### config.mk
export PLATFORM = asap7
export DESIGN_NAME = mem_access_unit_flat
export DESIGN_NICKNAME = d
export VERILOG_FILES = /design/src/rtl/mem_access_unit_if.sv /design/src/rtl/mem_access_unit.sv /design/src/flat_wrapper.sv
export SDC_FILE = /design/constraint.sdc
export NUM_CORES = 1
export LEC_CHECK = 0
export CORE_MARGIN = 2.5
export CORE_UTILIZATION = 50
export CORNER = WC
export CTS_BUF_LIST = BUFx16f_ASAP7_75t_R
export CTS_CLUSTER_SIZE = 8
export DETAILED_ROUTE_END_ITERATION = 10
export DONT_BUFFER_PORTS = 1
export HOLD_SLACK_MARGIN = 15.0
export PLACE_DENSITY = 0.69
export SETUP_SLACK_MARGIN = 5.0
export SYNTH_ARGS = -nofsm -noshare
export SYNTH_HDL_FRONTEND = slang
export SYNTH_SLANG_ARGS = --single-unit
### constraint.sdc
# times in ps, capacitances in fF
create_clock -name clk -period 525 [get_ports clk]
set_input_delay 52.5 -clock clk [delete_from_list [all_inputs] [get_ports clk]]
set_output_delay 52.5 -clock clk [all_outputs]
set_load 5 [all_outputs]
### src/rtl/mem_access_unit_if.sv
// mem_access_unit_if: valid/ready memory bus between the access unit (master) and memory (slave).
interface mem_access_unit_if;
    logic        bus_valid;
    logic        bus_ready;
    logic        bus_we;
    logic [31:0] bus_addr;
    logic [31:0] bus_wdata;
    logic [3:0]  bus_wstrb;
    logic        bus_rvalid;
    logic [31:0] bus_rdata;
    modport master (
        output bus_valid, bus_we, bus_addr, bus_wdata, bus_wstrb,
        input  bus_ready, bus_rvalid, bus_rdata
    );
    modport slave (
        input  bus_valid, bus_we, bus_addr, bus_wdata, bus_wstrb,
        output bus_ready, bus_rvalid, bus_rdata
    );
endinterface

### src/rtl/mem_access_unit.sv
// mem_access_unit: load/store unit that turns datapath memory requests into valid/ready bus
// transactions, with alignment checks, byte-lane steering, load extension and a timeout.
module mem_access_unit #(
    parameter int TIMEOUT = 255
) (
    input  logic              clk,
    input  logic              rst,
    input  logic              memread,
    input  logic              memwrite,
    input  logic [2:0]        funct3,
    input  logic [31:0]       addr,
    input  logic [31:0]       writedata,
    output logic [31:0]       readdata,
    output logic              stall,
    output logic              misalign,
    output logic              bus_err,
    mem_access_unit_if.master bus
);
    typedef enum logic [1:0] {IDLE, REQ, RESP, DONE} state_t;
    localparam logic [7:0] LAST = 8'(TIMEOUT - 1);
    state_t      state, state_d;
    logic [7:0]  cnt;
    logic [31:0] addr_q, wdata_q, rdata_q, lane, load_val;
    logic [2:0]  f3_q;
    logic        we_q, err_q;
    logic        access, illegal, start, expire, wr_ok, rd_ok;
    always_comb begin
        access   = memread | memwrite;
        illegal  = (funct3[1:0] == 2'b11) || (funct3[1:0] == 2'b01 && addr[0]) ||
                   (funct3[1:0] == 2'b10 && addr[1:0] != 2'b00);
        start    = state == IDLE && access && !illegal;
        misalign = state == IDLE && access && illegal;
        expire   = cnt == LAST;
        wr_ok    = state == REQ && we_q && bus.bus_ready;
        rd_ok    = state == RESP && bus.bus_rvalid;
        state_d  = state;
        case (state)
            IDLE: state_d = start ? REQ : IDLE;
            // a completing write or read response beats a simultaneous timeout
            REQ:  state_d = (wr_ok || expire) ? DONE : (bus.bus_ready ? RESP : REQ);
            RESP: state_d = (rd_ok || expire) ? DONE : RESP;
            DONE: state_d = IDLE;
            default: state_d = IDLE;
        endcase
        stall         = start || state == REQ || state == RESP;
        bus_err       = state == DONE && err_q;
        readdata      = misalign ? 32'd0 : rdata_q;
        bus.bus_valid = state == REQ;
        bus.bus_we    = we_q;
        bus.bus_addr  = {addr_q[31:2], 2'b00};
        bus.bus_wdata = (f3_q[1:0] == 2'b00) ? {4{wdata_q[7:0]}} :
                        (f3_q[1:0] == 2'b01) ? {2{wdata_q[15:0]}} : wdata_q;
        bus.bus_wstrb = (f3_q[1:0] == 2'b00) ? 4'b0001 << addr_q[1:0] :
                        (f3_q[1:0] == 2'b01) ? 4'b0011 << addr_q[1:0] : 4'b1111;
        lane          = bus.bus_rdata >> {addr_q[1:0], 3'b000};
        load_val      = (f3_q[1:0] == 2'b00) ? {{24{lane[7] & ~f3_q[2]}}, lane[7:0]} :
                        (f3_q[1:0] == 2'b01) ? {{16{lane[15] & ~f3_q[2]}}, lane[15:0]} : lane;
    end
    always_ff @(posedge clk) begin
        if (rst) state <= IDLE;
        else state <= state_d;
    end
    always_ff @(posedge clk) begin
        if (rst) begin
            cnt     <= 8'd0;
            rdata_q <= 32'd0;
            err_q   <= 1'b0;
        end else begin
            cnt <= (state == IDLE) ? 8'd0 : cnt + 8'd1;
            if (state_d == DONE && state != DONE) begin
                rdata_q <= rd_ok ? load_val : 32'd0;
                err_q   <= !(rd_ok || wr_ok);
            end
        end
    end
    always_ff @(posedge clk) begin
        if (start) begin
            addr_q  <= addr;
            f3_q    <= funct3;
            wdata_q <= writedata;
            we_q    <= memwrite;
        end
    end
endmodule

### src/flat_wrapper.sv
// flat-port wrapper written by rule: the top's interface ports become plain ports
module mem_access_unit_flat 
#(
    parameter int TIMEOUT = 255
)
  (clk, rst, memread, memwrite, funct3, addr, writedata, readdata, stall, misalign, bus_err, bus_bus_valid, bus_bus_we, bus_bus_addr, bus_bus_wdata, bus_bus_wstrb, bus_bus_ready, bus_bus_rvalid, bus_bus_rdata);
  mem_access_unit_if bus_i ();
  input  logic clk;
  input  logic rst;
  input  logic memread;
  input  logic memwrite;
  input  logic [2:0] funct3;
  input  logic [31:0] addr;
  input  logic [31:0] writedata;
  output logic [31:0] readdata;
  output logic stall;
  output logic misalign;
  output logic bus_err;
  output wire logic [$bits(bus_i.bus_valid)-1:0] bus_bus_valid;
  output wire logic [$bits(bus_i.bus_we)-1:0] bus_bus_we;
  output wire logic [$bits(bus_i.bus_addr)-1:0] bus_bus_addr;
  output wire logic [$bits(bus_i.bus_wdata)-1:0] bus_bus_wdata;
  output wire logic [$bits(bus_i.bus_wstrb)-1:0] bus_bus_wstrb;
  input wire logic [$bits(bus_i.bus_ready)-1:0] bus_bus_ready;
  input wire logic [$bits(bus_i.bus_rvalid)-1:0] bus_bus_rvalid;
  input wire logic [$bits(bus_i.bus_rdata)-1:0] bus_bus_rdata;
  assign bus_bus_valid = bus_i.bus_valid;
  assign bus_bus_we = bus_i.bus_we;
  assign bus_bus_addr = bus_i.bus_addr;
  assign bus_bus_wdata = bus_i.bus_wdata;
  assign bus_bus_wstrb = bus_i.bus_wstrb;
  assign bus_i.bus_ready = bus_bus_ready;
  assign bus_i.bus_rvalid = bus_bus_rvalid;
  assign bus_i.bus_rdata = bus_bus_rdata;
  mem_access_unit #(.TIMEOUT(TIMEOUT)) u_core (.clk(clk), .rst(rst), .memread(memread), .memwrite(memwrite), .funct3(funct3), .addr(addr), .writedata(writedata), .readdata(readdata), .stall(stall), .misalign(misalign), .bus_err(bus_err), .bus(bus_i));
endmodule
# --- Yosys cells after proc, flatten, opt, wreduce, memory -nomap -nowiden ---
# Index checks and enable logic that the tools add are counted.
word_totals:
  out_inout_bits: 105
  regBits: 111
  input_bits: 105
  word_cells: 62
classes:
  muxes: 13
  eq_ne: 10
  n_addsub: 1
  n_reduce_logical: 23
  shifts: 3
  n_bitwise: 4
op_table:
  columns: ["operator", "count"]
  rows:
  - ["32-bit two-way mux", 6]
  - ["32-bit by 5-bit right shift with 32-bit output", 1]
  - ["2-bit equality test (second input constant)", 5]
  - ["1-bit logical AND", 10]
  - ["8-bit by 1-bit adder with 8-bit output (second input constant)", 1]
  - ["8-bit equality test (second input constant)", 1]
  - ["4-bit two-way mux", 2]
  - ["2-bit one-hot mux with 4 select lines", 1]
  - ["1-bit logical OR", 7]
  - ["2-bit by 1-bit equality test with 1-bit output (second input constant)", 3]
  - ["2-bit zero test", 2]
  - ["2-bit two-way mux", 2]
  - ["1-bit by 2-bit << shifter with 4-bit output (first input constant)", 1]
  - ["2-bit by 2-bit << shifter with 4-bit output (first input constant)", 1]
  - ["1-bit AND", 2]
  - ["1-bit zero test", 2]
  - ["1-bit two-way mux", 2]
  - ["2-bit inequality test (second input constant)", 1]
  - ["2-bit nonzero test", 1]
  - ["2-bit OR reduction", 1]
  - ["1-bit inverter", 1]
  - ["1-bit bitwise OR", 1]

# --- Logic depth before layout (Yosys ltp) ---
# Gate-level depths: netlist (run 1).
depth:
  ltp_word: 10
  mapped_depth: 8
  mapped_depth_nobuf: 5

# --- Least setup slack after synthesis (run 1) ---
# OpenSTA, ideal clock, no wires.
synth_timing:
  path_type: "reg-to-output"
  start: "register u_core.state[1]"
  end: "output port readdata[22]"
  path_slack_ps: 78.6
  required_ps: 472.5
  arrival_ps: 393.9
  path_stages_with_launch: 7
  path_buffers: 2
  path_cell_list: "DFFHQNx1 OA211x2 BUFx6f INVx1 NOR3x1 BUFx2 NOR2x1"
synth_via:
  elab_chain_len: 4
synth_rtl:
  columns: ["item", "line", "source"]
  rows:
  - ["start, declared", "mem_access_unit.sv:21", "state_t state, state_d;"]
  - ["start signal, assigned", "mem_access_unit.sv:61", "else state <= state_d;"]
  - ["2-bit zero test", "mem_access_unit.sv:32", "misalign = state == IDLE && access && illegal;"]
  - ["1-bit logical AND (2 in a row)", "mem_access_unit.sv:32", null]
  - ["via misalign", "flat_wrapper.sv:17", "output logic misalign;"]
  - ["32-bit two-way mux", "mem_access_unit.sv:47", "readdata = misalign ? 32'd0 : rdata_q;"]
  - ["end, declared", "flat_wrapper.sv:15", "output logic [31:0] readdata;"]
# The timed path passes the listed nets, and every way through them passes these cells.

# --- Final worst setup path (run 1) ---
layout_timing:
  start: "register u_core.state[0]"
  end: "output port readdata[16]"
# Same word-level chain as after synthesis.

==> results.sh, run 1 <==
export IMPL_dr_wl_m4_um=300
export IMPL_clock_path_buffers=2
export IMPL_ios=210
export IMPL_die_w_um=18.0
export IMPL_ant_nets=0
export IMPL_drive_above_1_share=0.315
export IMPL_vias=5802
export IMPL_grt_usage=0.0766
export IMPL_clkTransAtPathRegs_ps=20
export IMPL_setup_ws_ps=-3.89
export IMPL_cellPowerDensity_mw_per_mm2=8240
export IMPL_drv_slew=0
export IMPL_cts_sinks=111
export IMPL_r2r_start="u_core.state[0]"
export IMPL_ys_async_sr_fraction=0
export IMPL_ctsResizeCount=0
export IMPL_drtIter0Drc=158
export IMPL_clock_latency_ps=69
export IMPL_r2r_slack_ps=48
export IMPL_worstPathRequired_ps=473
export IMPL_die_area_um2=323
export IMPL_final_cells=805
export IMPL_drv_cap=0
export IMPL_ir_drop_mv=2.49
export IMPL_hold_path_class="input pin to flop"
export IMPL_row_count=47
export IMPL_place_gp_congestion=0.567
export IMPL_drc=0
export IMPL_synth_area_per_cell_um2=0.120
export IMPL_postCtsSetupBuffers=0
export IMPL_netlist_instances=701
export IMPL_endpoint_kind="output port"
export IMPL_area_growth_pct=7.32
export IMPL_placed_cells=726
export IMPL_final_util=0.551
export IMPL_tightest_slew_ps=227
export IMPL_internal_power_mw=0.467
export IMPL_start_util=0.513
export IMPL_cp_max_fo=33
export IMPL_top_layer_used="M5"
export IMPL_holdCritStartpoint="writedata[26]"
export IMPL_min_period_over_period=1.01
export IMPL_setup_violations=14
export IMPL_wl_m2_um=701
export IMPL_p_seq_frac=0.365
export IMPL_r2r_end="u_core.rdata_q[14]"
export IMPL_overflow=0
export IMPL_wire_per_inst_um=2.63
export IMPL_final_nets=811
export IMPL_min_to="u_core.wdata_q[26]"
export IMPL_path_class="flop to output port"
export IMPL_syn_area_um2=84.1
export IMPL_sw_frac_of_total=0.371
export IMPL_grt_pass1_vias=5615
export IMPL_fmax_mhz=1890
export IMPL_cp_arrival_ps=476
export IMPL_diodes=0
export IMPL_hold_depth=2
export IMPL_setup_tns_ps=-29.8
export IMPL_grt_setup_unrepaired="true"
export IMPL_hold_viol=0
export IMPL_pwr_share_clk=0.264
export IMPL_leakagePower_nw=1080
export IMPL_cts_root_buf="BUFx16f"
export IMPL_grt_first_pass_wirelength_mm=3.09
export IMPL_grt_max_degree=74
export IMPL_status="finished, violations left"
export IMPL_switching_power_mw=0.276
export IMPL_numCtsBuffers=9
export IMPL_p_comb_frac=0.371
export IMPL_synthDistinctLibCells=27
export IMPL_route_m3_wl_um=873
export IMPL_coreArea_um2=164
export IMPL_max_slew_margin_rel=0.291
export IMPL_synth_seq_cells=111
export IMPL_place_area_um2=81.4
export IMPL_finalCriticalPeriod_ps=529
export IMPL_hold_worst_slack_ps=17.7
export IMPL_floorplan_die_height_um=18.0
export IMPL_pre_cts_slack_ps=60.1
export IMPL_ctsHtreeMaxLevel=3
export IMPL_first_pass_iters=4
export IMPL_ff2ff_path_depth=6
export IMPL_violations="negative setup slack"
export IMPL_ys_warn_count=1
export IMPL_finalWirelength_mm=2.12
export IMPL_tritoncts="done"
export IMPL_start_kind="flop"
export IMPL_total_power_mw=0.744
export IMPL_yosysSeqAreaShare=0.385
export IMPL_portBuffers=0
export IMPL_via_per_inst=7.21
export IMPL_fin_skew_ps=6.28
export IMPL_nFillCells=823
export IMPL_synth_flop_cell="DFFHQNx1"
export IMPL_final_area_um2=90.2
export IMPL_hpwl_mm=1.68
worst max-delay path by stage:
stage | startpoint | to | slack (ps) | cells after the start
global placement | u_core.state[0] | u_core.rdata_q[10] | 68 | 6
global route | u_core.state[0] | readdata[16] | -16 | 5
floorplan | u_core.state[1] | readdata[22] | 79 | 6
CTS | u_core.state[0] | readdata[16] | 3 | 5
detailed placement | u_core.state[0] | u_core.rdata_q[14] | 60 | 6
finish | u_core.state[0] | readdata[16] | -4 | 5
cell families after synthesis:
logic type      synth area share
compound gates             0.261
xor+xnor                 0.00572
buf+inv                    0.123
flops                      0.385
other cells             0.000520
simple gates               0.224
what timing repair did:
item,in CTS,in global routing
setup endpoints to repair,15,32
hold buffers,61,2
endpoints found under the hold margin,62,2
flip-flops by register name, indices dropped and copies added (netlist names):
name / count
u_core.addr_q: 32
u_core.bus.bus_we: 1
u_core.cnt: 8
u_core.rdata_q: 32
u_core.err_q: 1
u_core.f3_q: 3
u_core.state: 2
u_core.wdata_q: 32
worst max-delay path, cell delays in order (launching register included):
cell and delay, ps:
DFFHQNx1 102, OA211x2 88, INVx1 25, NOR3x1 19
BUFx5 71, NOR2x1 76
metal layers:
layer	GRT usage	vias to the layer above
M4	0.0493	153
M3	0.135	453
M1	-	2258
M6	0	0
M5	0.0549	0
M7	0	-
M2	0.142	2938
power groups by stage:
stage / logic (mW) / registers [mW] / clock network, mW
2_1_floorplan: 0.269 / 0.273 / 0
3_3_place_gp: 0.269 / 0.277 / 0
3_5_place_dp: 0.270 / 0.277 / 0
4_1_cts: 0.278 / 0.272 / 0.198
5_1_grt: 0.289 / 0.273 / 0.205
6_report: 0.276 / 0.271 / 0.197
final cells by class:
class / count / area (um2) / area share
multi-input cells: 428 / 41.3 / 0.458
flip-flops and latches: 111 / 32.4 / 0.359
repair buffers: 80 / 6.15 / 0.0682
clock buffers: 11 / 3.53 / 0.0391
inverters: 74 / 3.25 / 0.0360
well taps: 94 / 2.74 / 0.0304
clock inverters: 5 / 0.729 / 0.00808
tie cells: 2 / 0.0875 / 0.000969
cell usage after synthesis (4+ instances only):
cell type	count	area (um2)
NOR2x1	47	4.11
INVx1	74	3.24
OAI22x1	23	3.35
AND3x1	11	0.962
BUFx3	4	0.350
OR4x1	4	0.408
OAI21x1	11	1.28
OA21x2	20	2.04
OR3x1	7	0.612
OA211x2	15	1.75
AND2x2	83	7.26
DFFHQNx1	111	32.4
AO32x1	8	0.933
BUFx2	78	5.69
AOI21x1	25	2.92
NAND2x1	52	4.55
AO21x1	111	9.71
layout by cell type, fill, tap and decap left out, drive strengths merged:
master / n
AND2: 83
AND3: 11
AND4: 1
AND5: 1
AO21: 111
AO32: 8
AOI21: 25
BUF: 91
CKINVDC: 1
DFFHQN: 111
INV: 78
NAND2: 52
NOR2: 47
NOR3: 2
OA21: 20
OA211: 15
OAI21: 11
OAI22: 23
OR2: 2
OR3: 7
OR4: 4
OR5: 2
TIELO: 2
XNOR2: 1
XOR2: 2
Power figures use the tool's default switching activity.
==> run 2: changes to the inputs <==
CORE_MARGIN = 1.5   (was 2.5)
==> run 2 against run 1 <==
Net effect: the flow now finishes without violations; design area rose by 3.1%; fmax rose by 4.8%; setup slack improved by 24 ps; final cell count rose by 1.1%; clock power rose by 3%; largest cell class unchanged; critical path depth did not move; sequential cell count did not move; clock skew fell by 1.0 ps.
==> results.sh, run 2 (synthesized netlist as in run 1, its figures left out) <==
export IMPL_area_growth_pct=10.6
export IMPL_clkTransAtPathRegs_ps=19
export IMPL_cp_max_fo=33
export IMPL_drtIter0Drc=185
export IMPL_status="finished clean"
export IMPL_cts_root_buf="BUFx16f"
export IMPL_drc=0
export IMPL_fin_skew_ps=5.25
export IMPL_internal_power_mw=0.477
export IMPL_p_seq_frac=0.361
export IMPL_finalCriticalPeriod_ps=505
export IMPL_p_comb_frac=0.370
export IMPL_ctsHtreeMaxLevel=3
export IMPL_final_nets=820
export IMPL_pwr_share_clk=0.268
export IMPL_final_area_um2=93.0
export IMPL_start_kind="flop"
export IMPL_hold_viol=0
export IMPL_endpoint_kind="output port"
export IMPL_min_period_over_period=0.961
export IMPL_path_class="flop to output port"
export IMPL_die_w_um=16.0
export IMPL_tightest_slew_ps=230
export IMPL_place_gp_congestion=0.571
export IMPL_floorplan_die_height_um=16.0
export IMPL_coreArea_um2=164
export IMPL_reg_largest_list="u_core.addr_q: 32 flops, u_core.rdata_q: 32 flops, u_core.wdata_q: 32 flops"
export IMPL_drive_above_1_share=0.367
export IMPL_hold_path_class="input pin to flop"
export IMPL_first_pass_iters=4
export IMPL_numCtsBuffers=9
export IMPL_grt_setup_unrepaired="false"
export IMPL_tritoncts="done"
export IMPL_portBuffers=0
export IMPL_ant_nets=0
export IMPL_wire_per_inst_um=2.37
export IMPL_fmax_mhz=1980
export IMPL_overflow=0
export IMPL_grt_usage=0.0886
export IMPL_vias=5954
export IMPL_switching_power_mw=0.276
export IMPL_final_util=0.568
export IMPL_hpwl_mm=1.49
export IMPL_cp_arrival_ps=452
export IMPL_drv_slew=0
export IMPL_drv_cap=0
export IMPL_via_per_inst=7.31
export IMPL_clock_path_buffers=2
export IMPL_diodes=0
export IMPL_row_count=47
export IMPL_sw_frac_of_total=0.366
export IMPL_layout_common_cells="AO21x1 (109), DFFHQNx1 (109), AND2x2 (83), BUFx2 (82), INVx1 (74)"
export IMPL_place_area_um2=81.7
export IMPL_ir_drop_mv=2.63
export IMPL_grt_pass1_vias=5473
export IMPL_start_util=0.513
export IMPL_grt_first_pass_wirelength_mm=2.93
export IMPL_max_slew_margin_rel=0.280
export IMPL_cts_sinks=111
export IMPL_grt_max_degree=74
export IMPL_cellPowerDensity_mw_per_mm2=8110
export IMPL_finalWirelength_mm=1.93
export IMPL_setup_violations=0
export IMPL_worstPathRequired_ps=473
export IMPL_ios=210
export IMPL_leakagePower_nw=1140
export IMPL_die_area_um2=255
export IMPL_nFillCells=806
export IMPL_clock_latency_ps=68
-- run 2: changes by cell type in the layout (fill, tap and decap cells not counted), sizes merged --
cell  previous run  this run
INV             78        77
BUF             91       101
-- run 2: final timing paths --
kind | start | to | slack, ps | depth (start not counted)
min | writedata[2] | u_core.wdata_q[2] | 18 | 2
max reg2reg | u_core.state[0] | u_core.rdata_q[17] | 42 | 7
max | u_core.state[1] | readdata[9] | 20 | 5
min reg2reg | u_core.err_q | u_core.err_q | 84 | 1
-- run 2: power groups by stage --
stage,combinational [mW],clock [mW],sequential [mW]
final,0.279,0.202,0.273
after global routing,0.291,0.210,0.274
after CTS,0.274,0.204,0.272
after detailed placement,0.268,0,0.278
after global placement,0.266,0,0.278
after floorplan,0.269,0,0.273
-- run 2: routing by layer --
metal / wire (um) / track usage
M4: 233 / 0.0441
M7: 0 / 0
M2: 698 / 0.185
M5: 177 / 0.0550
M6: 0 / 0
M3: 821 / 0.155
-- run 2: layout make-up --
class	instances	area, um2	share of cell area
Inverter	74	3.25	0.0350
Tap cell	94	2.74	0.0295
Timing Repair Buffer	89	6.91	0.0743
Multi-Input combinational cell	428	43.2	0.465
Tie cell	2	0.0875	0.000941
Clock buffer	12	3.85	0.0414
Clock inverter	4	0.554	0.00596
Sequential cell	111	32.4	0.348
-- run 2: critical path, stage by stage (launching register included) --
cell	delay, ps
DFFHQNx1	95
OA211x2	82
INVx1	26
NOR3x1	22
BUFx10	60
NOR2x2	53
-- run 2: stage by stage --
step	power (mW)	setup TNS [ps]	cells	hold slack, ps	worst slack, ps
after floorplan	0.542	0	702	47.6	78.6
after global placement	0.543	0	730	48.3	57.8
after detailed placement	0.546	0	730	48.8	48.4
after CTS	0.750	-1.44	797	15.0	-0.945
after global routing	0.775	0	814	15.2	11.2
final	0.754	0	814	17.6	20.4
-- run 2: repair_timing --
item                       CTS  global route
setup endpoints to repair   17            32
setup buffers                0             2
gates resized for setup      0            35
pin swaps                    0            13
hold buffers                51            15
hold endpoints to repair    52            15
==> run 3: changes to the inputs <==
CORE_UTILIZATION = 63   (was 50)
PLACE_DENSITY = 0.82   (was 0.69)
==> run 3 against run 2 <==
Net effect: sequential power is essentially flat; highest routed layer unchanged; largest cell class unchanged; sequential share of layout area grew 1.1 points; clock power shrank 17%.
==> results.sh, run 3 (synthesized netlist as in run 1, its figures left out) <==
export IMPL_status="finished clean"
export IMPL_multi_input_area_um2=42.9
export IMPL_tritoncts="done"
export IMPL_drv_cap=0
export IMPL_fin_skew_ps=6.18
export IMPL_hold_path_class="input pin to flop"
export IMPL_cp_max_fo=31
export IMPL_hold_worst_slack_ps=18.0
export IMPL_wire_per_inst_um=2.43
export IMPL_max_slew_margin_rel=0.147
export IMPL_drive_above_1_share=0.344
export IMPL_endpoint_kind="output port"
export IMPL_nFillCells=639
export IMPL_place_gp_congestion=0.593
export IMPL_worstPathRequired_ps=473
export IMPL_slowest_stage="DFFHQNx1"
export IMPL_grt_pass1_vias=5473
export IMPL_min_period_over_period=0.959
export IMPL_r2r_slack_ps=63
export IMPL_via_per_inst=7.56
export IMPL_ctsHtreeMaxLevel=3
export IMPL_grt_setup_unrepaired="false"
export IMPL_area_growth_pct=7.37
export IMPL_internal_power_mw=0.446
export IMPL_leakagePower_nw=1100
export IMPL_critPathBufInv=2
export IMPL_floorplan_die_height_um=14.6
export IMPL_numCtsBuffers=9
export IMPL_first_pass_iters=4
export IMPL_ios=210
export IMPL_tightest_slew_ps=273
export IMPL_drtIter0Drc=158
export IMPL_grt_max_degree=74
export IMPL_drv_slew=0
export IMPL_portBuffers=0
export IMPL_hpwl_mm=1.42
export IMPL_vias=5979
export IMPL_grt_first_pass_wirelength_mm=2.85
export IMPL_total_power_mw=0.717
export IMPL_cpPeakStageDelay_ps=90
export IMPL_diodes=0
export IMPL_setup_tns_ps=0
export IMPL_p_seq_frac=0.379
export IMPL_path_class="flop to output port"
export IMPL_die_w_um=14.6
export IMPL_cellPowerDensity_mw_per_mm2=7940
export IMPL_start_util=0.645
export IMPL_regArea_um2=32.4
export IMPL_path_cells="OA211x2 -> INVx1 -> NOR3x1 -> BUFx10 -> NOR2x1"
export IMPL_drc=0
export IMPL_ir_drop_mv=2.73
export IMPL_coreArea_um2=130
export IMPL_pwr_share_clk=0.233
export IMPL_overflow=0
export IMPL_ff2ff_path_depth=7
export IMPL_final_area_um2=90.3
export IMPL_fmax_mhz=1990
export IMPL_die_area_um2=212
export IMPL_sw_frac_of_total=0.377
export IMPL_cts_sinks=111
export IMPL_setup_violations=0
export IMPL_p_comb_frac=0.388
export IMPL_clock_path_buffers=2
export IMPL_final_nets=807
export IMPL_switching_power_mw=0.270
export IMPL_hold_viol=0
export IMPL_finalCriticalPeriod_ps=504
export IMPL_layout_common_cells="AO21x1 (109), DFFHQNx1 (109), AND2x2 (83), INVx1 (77), BUFx2 (70)"
export IMPL_cts_root_buf="BUFx16f"
export IMPL_cp_arrival_ps=451
export IMPL_cp_depth=5
export IMPL_clkTransAtPathRegs_ps=19
export IMPL_ant_nets=0
export IMPL_reg_largest_list="u_core.addr_q: 32 flops, u_core.rdata_q: 32 flops, u_core.wdata_q: 32 flops"
export IMPL_clock_latency_ps=68
export IMPL_place_area_um2=81.1
export IMPL_cp_top_family="simple AND/OR/NAND/NOR gates"
export IMPL_grt_usage=0.105
export IMPL_hold_depth=2
export IMPL_start_kind="flop"
export IMPL_row_count=42
export IMPL_finalWirelength_mm=1.92
[run 3: worst paths after layout]
path	startpoint	to
max	u_core.state[0]	readdata[22]
min	writedata[11]	u_core.wdata_q[11]
max reg2reg	u_core.state[0]	u_core.rdata_q[19]
min reg2reg	u_core.err_q	u_core.err_q
[run 3: layout make-up]
type | count | share of cell area
inverters | 74 | 0.0360
flip-flops and latches | 111 | 0.359
multi-input cells | 428 | 0.475
well taps | 84 | 0.0271
clock inverters | 7 | 0.00468
clock buffers | 9 | 0.0320
repair buffers | 76 | 0.0649
tie cells | 2 | 0.000969
[run 3: stage by stage]
stage	setup slack, ps	util	instances
2_1_floorplan	78.6	-	702
3_3_place_gp	73.7	0.622	717
3_5_place_dp	63.5	0.622	717
4_1_cts	8.39	0.669	772
5_1_grt	3.23	0.692	791
6_report	21.3	0.692	791
[run 3: per-layer routing]
metal / global-route usage / vias to the layer above / wire length, um
M1: - / 2250 / -
M2: 0.226 / 3087 / 646
M3: 0.192 / 501 / 844
M4: 0.0464 / 141 / 259
M5: 0.0563 / 0 / 170
M6: 0 / 0 / 0
M7: 0 / - / 0
[run 3: repair_timing]
| item | 4_1_cts | 5_1_grt |
|---|---|---|
| hold endpoints to repair | 40 | 17 |
| setup buffers | 0 | 2 |
| setup endpoints to repair | 0 | 30 |
| resized for setup | 0 | 29 |
| hold buffers | 39 | 17 |
[run 3: power groups by stage]
stage | Clock [mW] | Sequential, mW | Combinational, mW
finish | 0.167 | 0.272 | 0.278
global route | 0.174 | 0.274 | 0.289
CTS | 0.168 | 0.272 | 0.272
detailed placement | 0 | 0.277 | 0.267
global placement | 0 | 0.277 | 0.264
floorplan | 0 | 0.273 | 0.269
